### src/rtl/calc_port_if.sv
// Calculator port bundle: two-cycle request in, tagged one-cycle response out.
// Bit 0 is the MSB of every bus.
interface calc_port_if;
   logic [0:3]  req_cmd;
   logic [0:31] req_data_in;
   logic [0:1]  req_tag;
   logic [0:1]  out_resp;
   logic [0:31] out_data;
   logic [0:1]  out_tag;
   logic        proto_err;

   modport master (
      output req_cmd, req_data_in, req_tag,
      input  out_resp, out_data, out_tag, proto_err
   );
   modport slave (
      input  req_cmd, req_data_in, req_tag,
      output out_resp, out_data, out_tag, proto_err
   );
endinterface

### src/rtl/calc_port_responder.sv
// Calculator port responder: captures cmd/tag/op1 then op2, executes add/sub/shift,
// and returns a tagged response LATENCY edges after the operand-2 edge.
module calc_port_responder #(
   parameter int LATENCY = 3
) (
   input  logic       c_clk,
   input  logic       reset,
   calc_port_if.slave cp
);
   localparam logic [3:0] CMD_ADD  = 4'd1;
   localparam logic [3:0] CMD_SUB  = 4'd2;
   localparam logic [3:0] CMD_SHL  = 4'd5;
   localparam logic [3:0] CMD_SHR  = 4'd6;
   localparam logic [1:0] RSP_OK   = 2'd1;
   localparam logic [1:0] RSP_ERR  = 2'd2;
   localparam logic [1:0] RSP_COLL = 2'd3;

   typedef enum logic {IDLE, OP2} state_t;
   typedef struct packed {
      logic [1:0]  resp;
      logic [31:0] data;
      logic [1:0]  tag;
   } rsp_t;

   state_t             state_q, state_d;
   logic [3:0]         cmd_q;
   logic [1:0]         tag_q;
   logic [31:0]        op1_q, op2;
   logic [32:0]        sum;
   logic [3:0]         busy_q, busy_eff, clr_mask, set_mask;
   logic               proto_err_q, capture, issue;
   rsp_t               res;
   rsp_t               pipe [LATENCY];
   logic [LATENCY-1:0] vld_pipe;

   always_comb begin
      state_d = state_q;
      capture = 1'b0;
      issue   = 1'b0;
      case (state_q)
         IDLE: if (cp.req_cmd != 4'd0) begin
            capture = 1'b1;
            state_d = OP2;
         end
         OP2: begin
            issue   = 1'b1;
            state_d = IDLE;
         end
         default: state_d = IDLE;
      endcase
   end

   // A response leaving the last stage frees its tag on the edge that ends its
   // cycle; collision responses never owned the tag, so they leave busy alone.
   always_comb begin
      clr_mask = '0;
      if (vld_pipe[LATENCY-1] && pipe[LATENCY-1].resp != RSP_COLL)
         clr_mask[pipe[LATENCY-1].tag] = 1'b1;
      busy_eff = busy_q & ~clr_mask;
   end

   always_comb begin
      op2      = cp.req_data_in;
      sum      = {1'b0, op1_q} + {1'b0, op2};
      res      = '0;
      res.tag  = tag_q;
      set_mask = '0;
      if (busy_eff[tag_q]) begin
         res.resp = RSP_COLL;
      end else begin
         res.resp = RSP_ERR;
         case (cmd_q)
            CMD_ADD: if (!sum[32]) begin
               res.resp = RSP_OK;
               res.data = sum[31:0];
            end
            CMD_SUB: if (op2 <= op1_q) begin
               res.resp = RSP_OK;
               res.data = op1_q - op2;
            end
            CMD_SHL: begin
               res.resp = RSP_OK;
               res.data = op1_q << op2[4:0];
            end
            CMD_SHR: begin
               res.resp = RSP_OK;
               res.data = op1_q >> op2[4:0];
            end
            default: ;
         endcase
         if (issue) set_mask[tag_q] = 1'b1;
      end
   end

   always_ff @(posedge c_clk or posedge reset) begin
      if (reset) begin
         state_q     <= IDLE;
         cmd_q       <= '0;
         tag_q       <= '0;
         op1_q       <= '0;
         busy_q      <= '0;
         proto_err_q <= 1'b0;
         vld_pipe    <= '0;
         for (int i = 0; i < LATENCY; i++) pipe[i] <= '0;
      end else begin
         state_q <= state_d;
         if (capture) begin
            cmd_q <= cp.req_cmd;
            tag_q <= cp.req_tag;
            op1_q <= cp.req_data_in;
         end
         if (issue && cp.req_cmd != 4'd0) proto_err_q <= 1'b1;
         busy_q      <= busy_eff | set_mask;
         vld_pipe[0] <= issue;
         pipe[0]     <= issue ? res : '0;
         for (int i = 1; i < LATENCY; i++) begin
            vld_pipe[i] <= vld_pipe[i-1];
            pipe[i]     <= pipe[i-1];
         end
      end
   end

   // Idle stages hold zeros, so the last stage drives the outputs directly.
   assign cp.out_resp  = pipe[LATENCY-1].resp;
   assign cp.out_data  = pipe[LATENCY-1].data;
   assign cp.out_tag   = pipe[LATENCY-1].tag;
   assign cp.proto_err = proto_err_q;
endmodule
### src/flat_wrapper.sv
// flat-port wrapper written by rule: the top's interface ports become plain ports
module calc_port_responder_flat 
#(
   parameter int LATENCY = 3
)
  (c_clk, reset, cp_req_cmd, cp_req_data_in, cp_req_tag, cp_out_resp, cp_out_data, cp_out_tag, cp_proto_err);
  calc_port_if cp_i ();
  input  logic c_clk;
  input  logic reset;
  input wire logic [$bits(cp_i.req_cmd)-1:0] cp_req_cmd;
  input wire logic [$bits(cp_i.req_data_in)-1:0] cp_req_data_in;
  input wire logic [$bits(cp_i.req_tag)-1:0] cp_req_tag;
  output wire logic [$bits(cp_i.out_resp)-1:0] cp_out_resp;
  output wire logic [$bits(cp_i.out_data)-1:0] cp_out_data;
  output wire logic [$bits(cp_i.out_tag)-1:0] cp_out_tag;
  output wire logic [$bits(cp_i.proto_err)-1:0] cp_proto_err;
  assign cp_i.req_cmd = cp_req_cmd;
  assign cp_i.req_data_in = cp_req_data_in;
  assign cp_i.req_tag = cp_req_tag;
  assign cp_out_resp = cp_i.out_resp;
  assign cp_out_data = cp_i.out_data;
  assign cp_out_tag = cp_i.out_tag;
  assign cp_proto_err = cp_i.proto_err;
  calc_port_responder #(.LATENCY(LATENCY)) u_core (.c_clk(c_clk), .reset(reset), .cp(cp_i));
endmodule
### config.mk
export PLATFORM = asap7
export DESIGN_NAME = calc_port_responder_flat
export DESIGN_NICKNAME = d
export VERILOG_FILES = /design/src/rtl/calc_port_if.sv /design/src/rtl/calc_port_responder.sv /design/src/flat_wrapper.sv
export SDC_FILE = /design/constraint.sdc
export NUM_CORES = 1
export LEC_CHECK = 0
export ABC_CLOCK_PERIOD_IN_PS = 886
export BUFFER_PORTS_ARGS = -buffer_cell BUFx4_ASAP7_75t_R
export CORE_ASPECT_RATIO = 1.75
export CORE_MARGIN = 2.5
export CORE_UTILIZATION = 59
export CORNER = WC
export CTS_CLUSTER_SIZE = 25
export DETAILED_ROUTE_END_ITERATION = 10
export PLACE_DENSITY = 0.79
export SKIP_LAST_GASP = 1
export SLEW_MARGIN = 10
export SYNTH_ARGS = -nofsm -noshare
export SYNTH_HDL_FRONTEND = slang
export SYNTH_SLANG_ARGS = --single-unit
### constraint.sdc
# times in ps, capacitances in fF
create_clock -name c_clk -period 886 [get_ports c_clk]
set_input_delay 44.3 -clock c_clk [delete_from_list [all_inputs] [get_ports c_clk]]
set_output_delay 44.3 -clock c_clk [all_outputs]
set_load 1 [all_outputs]
==> results of run 1 <==
==> through the flow <==
step           cell area (um^2)  std cells  power [mW]  utilization [%]  setup WS, ps
5_1_grt                     229       2030       0.871             66.1          65.7
4_1_cts                     229       2028       0.842             66.0          94.1
3_5_place_dp                217       1956       0.639             62.7           102
2_1_floorplan               214       1831       0.581                -          99.6
6_report                    229       2030       0.848             66.1          75.5
3_3_place_gp                217       1956       0.636             62.7           111
==> power breakdown <==
| group | internal, mW | switching (mW) |
|---|---|---|
| registers | 0.145 | 0.0313 |
| logic | 0.234 | 0.235 |
| clock network | 0.113 | 0.0872 |
| total | 0.493 | 0.353 |
==> critical path, cell delays in order, from the launching register on <==
cell and delay [ps]:
DFFASRHQNx1 128, INVx1 41, AND2x2 41, FAx1 33, INVx1 28, MAJx2 40, MAJx2 44, AO221x1 74
AO221x2 77, AOI211x1 29, BUFx3 63, AND2x2 63, OA211x2 61, AO222x2 64
==> layout make-up <==
class                   instances  area, um^2  area share [%]
flip-flops and latches        155        58.8            25.7
repair buffers                148        13.2            5.78
inverters                     187        8.31            3.63
clock inverters                15        3.51            1.54
tie cells                     155        6.78            2.96
well taps                     182        5.31            2.32
multi-input cells            1171         128            55.8
clock buffers                  17        5.31            2.32
==> path summary, 6_finish.rpt <==
path | endpoint | slack (ps) | cells past startpoint
min | u_core.op1_q[22]$_DFFE_PP0P_ | 3 | 3
max in group asynchronous | u_core.pipe[98]$_DFF_PP0_ | 641 | 4
max reg2reg | u_core.pipe[101]$_DFF_PP0_ | 75 | 13
max | u_core.pipe[101]$_DFF_PP0_ | 75 | 13
min in group asynchronous | u_core.cp.out_data[24]$_DFF_PP0_ | 8 | 3
min reg2reg | u_core.pipe[57]$_DFF_PP0_ | 56 | 1
==> synth_stat cells (44+ instances only) <==
master	instances
OR2x2	94
OR3x1	73
OA211x2	133
DFFASRHQNx1	155
AO21x1	139
NAND2x1	55
XNOR2x2	44
BUFx2	141
OA21x2	149
INVx1	186
AND2x2	103
==> per-layer routing <==
layer / vias to the layer above / wire [um]
M3: 1276 / 2820
M1: 6024 / -
M5: 2 / 294
M2: 8966 / 1570
M7: - / 0
M4: 195 / 566
M6: 2 / 0
==> repair_timing <==
action                                  in CTS  in global routing
hold buffers                                40                  2
resized for setup                            0                  0
endpoints found under the setup margin       0                  0
hold endpoints to repair                    86                  2
==> kinds of logic (layout without fill, tap and decap cells) <==
kind of cell / count (synthesis) / after routing / synth area share, %
and+or+nand+nor: 450 / 450 / 19.7
other: 1 / 155 / 0.0211
adders and majority gates: 31 / 31 / 2.00
xor gates and xnor gates: 88 / 88 / 6.85
buffers and inverters: 350 / 367 / 10.0
AOI/OAI and AO/OA: 602 / 602 / 33.1
DFF: 155 / 155 / 28.4
==> registers in the layout, summed over array words and instances, names as in the netlist, 2 cells and up <==
signal,cells
u_core.busy_q,4
u_core.cp.out_data,32
u_core.op1_q,32
u_core.cp.out_tag,2
u_core.vld_pipe,3
u_core.cp.out_resp,2
u_core.pipe,72
u_core.cmd_q,4
u_core.tag_q,2
==> placed cells by master, fill, tap and decap left out, types with 18 or more instances in the layout <==
cell,count
XNOR2x2,44
OA211x2,133
INVx1,181
OR4x1,28
AO22x1,19
OA21x2,149
OR2x2,94
AO221x1,28
NOR2x1,38
TIEHIx1,155
BUFx4,76
AND2x2,103
AO21x1,139
NAND2x1,55
MAJx2,30
AND3x1,30
AO32x1,18
XOR2x2,38
BUFx2,67
DFFASRHQNx1,155
OR3x1,73
OAI21x1,31
==> flow_metrics.env, run 1 <==
export IMPL_fin_crit_ps=811
export IMPL_wl_per_cell_um=2.59
export IMPL_ios=77
export IMPL_area_growth_pct=10.4
export IMPL_crit_arrival_ps=914
export IMPL_hold_start="cp_req_data_in[22]"
export IMPL_power_leakage_nw=2370
export IMPL_netlist_area_um2=207
export IMPL_via_per_inst=8.11
export IMPL_diodes=0
export IMPL_ir_drop_uv=1360
export IMPL_fmax_mhz=1230
export IMPL_root_buffer="BUFx8"
export IMPL_drive_above_1_share_pct=44.2
export IMPL_drt_pass1_iter_count=5
export IMPL_yosys_top_cells_area="DFFASRHQNx1 (28%), OA211x2 (7.5%), OA21x2 (7.3%)"
export IMPL_use_m3_pct=24.0
export IMPL_route_detailed_drc=0
export IMPL_crit_path_end_kind="register"
export IMPL_dieWidth_um=19.2
export IMPL_portBuffers=76
export IMPL_numCtsBuffers=17
export IMPL_gp_congestion=0.634
export IMPL_cts_tree="done"
export IMPL_htreeDepth=4
export IMPL_fin_tns_setup_ps=0
export IMPL_grt_busiest_layer="M3"
export IMPL_fin_nets=1876
export IMPL_r2r_start="u_core.op1_q[0]$_DFFE_PP0P_"
export IMPL_first_global_vias=14659
export IMPL_grt_max_degree=74
export IMPL_yosys_area_top_type_share_pct=28.4
export IMPL_cts_sinks=155
export IMPL_cp_max_fo=24
export IMPL_finalSetupViolations=0
export IMPL_synth_async_reset_ratio_pct=100
export IMPL_hold_class="input port to register"
export IMPL_ys_ff_latch=155
export IMPL_crit_start="u_core.op1_q[0]$_DFFE_PP0P_"
export IMPL_maxCapViolations=0
export IMPL_synth_cell_types=48
export IMPL_fill_cells=1877
export IMPL_worstMarginPinSlew_ps=280
export IMPL_rows=91
export IMPL_ys_warn_count=1
export IMPL_start_util_pct=59.8
export IMPL_path_clk_slew_ps=24
export IMPL_worstSetupPathType="register to register"
export IMPL_core_area_um2=346
export IMPL_fin_skew_ps=12.3
export IMPL_grt_use_m4_pct=2.47
export IMPL_timing_hold_ws_ps=2.70
export IMPL_wirelength_um=5250
export IMPL_rsz0062_at_grt="false"
export IMPL_final_max_slew_violation_count=0
export IMPL_critPathRequiredTime_ps=989
export IMPL_avgSynthCellArea_um2=0.124
export IMPL_place_hpwl_um=4120
export IMPL_start_kind="register"
export IMPL_die_h_um=29.8
export IMPL_cts_setup_buffers=0
export IMPL_yosysSeqAreaShare_pct=28.4
export IMPL_vias=16465
export IMPL_track_usage_pct=10.7
export IMPL_drt_iter0_markers=541
export IMPL_cts_buffer_depth=2
export IMPL_slew_headroom_pct=12.5
export IMPL_synth_top_cell_by_area="DFFASRHQNx1"
export IMPL_postRouteAntennaNets=0
export IMPL_clkLatencyLatePin_ps=120
export IMPL_status="finished, final reports clean"
export IMPL_fin_crit_sh_pct=91.5
export IMPL_grt_overflow=0
export IMPL_p_per_area_nw_per_um2=3710
export IMPL_grt_pass1_wl_um=7860
export IMPL_synthCells=1677
export IMPL_ys_flop_type="DFFASRHQNx1"
export IMPL_hold_viol=0
export IMPL_fp_dieArea_um2=571
export IMPL_grt_util_m2_pct=20.7
(Power assumes the default switching activity.)
==> run 2, diff against run 1 <==
Settings changed: MAX_ROUTING_LAYER set to M5.
==> flow_metrics.env, run 2 (synthesis gave the netlist of run 1 again) <==
export IMPL_status="finished, final reports clean"
export IMPL_root_buffer="BUFx8"
export IMPL_switching_power_mw=0.347
export IMPL_final_cell_mix="INVx1 (181), DFFASRHQNx1 (155), TIEHIx1 (155), OA21x2 (149), AO21x1 (139)"
export IMPL_combPwrFrac_pct=55.6
export IMPL_cts_tree="done"
export IMPL_slew_headroom_pct=15.4
export IMPL_hold_viol=0
export IMPL_rsz0062_at_grt="false"
export IMPL_fin_nets=1885
export IMPL_critPathRequiredTime_ps=994
export IMPL_path_clk_slew_ps=22
export IMPL_wirelength_um=5270
export IMPL_top_layer="M5"
export IMPL_fin_tns_setup_ps=0
export IMPL_power_leakage_nw=2380
export IMPL_fmax_mhz=1240
export IMPL_clkLatencyLatePin_ps=127
export IMPL_sw_frac_of_total_pct=41.0
export IMPL_place_hpwl_um=4110
export IMPL_track_usage_pct=14.0
export IMPL_crit_path_end_kind="register"
export IMPL_core_area_um2=346
export IMPL_drt_iter0_markers=522
export IMPL_worstSetupPathType="register to register"
export IMPL_fill_cells=1899
export IMPL_wl_per_cell_um=2.58
export IMPL_top_register="u_core.pipe"
export IMPL_largest_reg_flops=72
export IMPL_ios=77
export IMPL_start_util_pct=59.8
export IMPL_dpl_instance_area_um2=217
export IMPL_vias=16334
export IMPL_drt_pass1_iter_count=6
export IMPL_htreeDepth=4
export IMPL_ir_drop_uv=1510
export IMPL_dr_wl_m4_um=583
export IMPL_finalSetupViolations=0
export IMPL_crit_start="u_core.op1_q[0]$_DFFE_PP0P_"
export IMPL_hold_class="input port to register"
export IMPL_cts_resized=0
export IMPL_fp_dieArea_um2=571
export IMPL_cp_max_fo=24
export IMPL_cts_setup_buffers=0
export IMPL_rrSetupSlack_ps=79
export IMPL_area_growth_pct=10.5
export IMPL_worstHoldPathCells=3
export IMPL_cp_slowest_cell="DFFASRHQNx1"
export IMPL_p_per_area_nw_per_um2=3700
export IMPL_fin_crit_sh_pct=91.1
export IMPL_postCtsHoldBufs=41
export IMPL_cp_cell_sequence="INVx1, AND2x2, FAx1, INVx1, MAJx2, MAJx2, AO221x1, AO221x2, AOI211x1, BUFx3, AND2x2, OA211x2, AO222x2"
export IMPL_numCtsBuffers=17
export IMPL_start_kind="register"
export IMPL_portBuffers=76
export IMPL_fin_skew_ps=21.2
export IMPL_rr_worst_depth=13
export IMPL_first_global_vias=14430
export IMPL_final_max_slew_violation_count=0
export IMPL_worstMarginPinSlew_ps=271
export IMPL_grt_pass1_wl_um=7860
export IMPL_power_frac_clock_pct=23.5
export IMPL_max_stage_delay_ps=127
export IMPL_route_detailed_drc=0
export IMPL_layout_commonest_cell="INVx1"
export IMPL_drive_above_1_share_pct=44.5
export IMPL_rows=91
export IMPL_die_h_um=29.8
export IMPL_grt_max_degree=74
export IMPL_dieWidth_um=19.2
export IMPL_power_frac_seq_pct=20.9
export IMPL_fin_crit_ps=807
export IMPL_m2Wirelength_um=1570
export IMPL_cts_buffer_depth=2
export IMPL_hold_start="cp_req_data_in[24]"
export IMPL_reg2reg_to="u_core.pipe[101]$_DFF_PP0_"
export IMPL_maxCapViolations=0
export IMPL_cts_sinks=155
export IMPL_gp_congestion=0.757
export IMPL_postLayoutCellArea_um2=229
export IMPL_grt_overflow=0
export IMPL_diodes=0
export IMPL_internal_power_mw=0.497
export IMPL_via_per_inst=8.01
export IMPL_postRouteAntennaNets=0
export IMPL_crit_arrival_ps=915
export IMPL_hold_end="u_core.op1_q[24]$_DFFE_PP0P_"
export IMPL_r2r_start="u_core.op1_q[0]$_DFFE_PP0P_"
export IMPL_route_m3_wl_um=2860
## run 2: changes by cell type in the layout (fill, tap and decap cells not counted), sizes merged
cell / previous run / this run
BUF: 165 / 176
CKINVDC: 8 / 5
INV: 194 / 195
## run 2: per-stage QoR
step | worst slack [ps] | power (mW) | hold slack, ps | utilization (%) | cells
global route | 58.9 | 0.870 | 1.16 | 66.1 | 2039
detailed placement | 95.1 | 0.639 | 67.6 | 62.7 | 1955
CTS | 85.8 | 0.841 | 0.650 | 65.9 | 2028
global placement | 114 | 0.636 | 67.3 | 62.7 | 1955
finish | 79.2 | 0.847 | 0.136 | 66.1 | 2039
floorplan | 99.6 | 0.581 | 55.7 | - | 1831
## run 2: final cells by class
type                       count  area (um^2)  area share [%]
tap                          182         5.31            2.32
sequential                   155         58.8            25.7
clock buffer                  19         5.72            2.50
tie                          155         6.78            2.96
clock inverter                13         2.51            1.10
timing repair buffer         157         14.0            6.09
multi-input combinational   1171          128            55.7
inverter                     187         8.31            3.63
## run 2: worst max-delay path by stage
| stage | end | slack, ps | cells after the start |
|---|---|---|---|
| 4_1_cts | u_core.pipe[101]$_DFF_PP0_ | 86 | 13 |
| 5_1_grt | u_core.pipe[101]$_DFF_PP0_ | 59 | 13 |
| 6_report | u_core.pipe[101]$_DFF_PP0_ | 79 | 13 |
| 3_3_place_gp | u_core.pipe[101]$_DFF_PP0_ | 114 | 13 |
| 2_1_floorplan | u_core.busy_q[0]$_DFF_PP0_ | 100 | 1 |
| 3_5_place_dp | u_core.pipe[101]$_DFF_PP0_ | 95 | 13 |
## run 2: metal layers
layer | track usage, % | vias to the layer above
M7 | - | -
M6 | - | 0
M5 | 3.87 | 0
M4 | 2.74 | 154
M3 | 24.4 | 1192
M2 | 20.7 | 8944
M1 | - | 6044
## run 2: worst max-delay path: cells and delay by family (launching register included)
family,cells,cell delay [ps]
buffers and inverters,3,137
flip-flops,1,127
AND/OR/NAND/NOR,2,106
adder cells (fa/ha/maj),3,120
AO/OA/AOI/OAI,5,306
## run 2: power groups by stage
stage,clock network (mW),logic (mW),registers (mW)
final,0.199,0.471,0.177
after global placement,0,0.458,0.178
after floorplan,0,0.422,0.159
after detailed placement,0,0.460,0.179
after global routing,0.206,0.485,0.179
after CTS,0.201,0.464,0.177
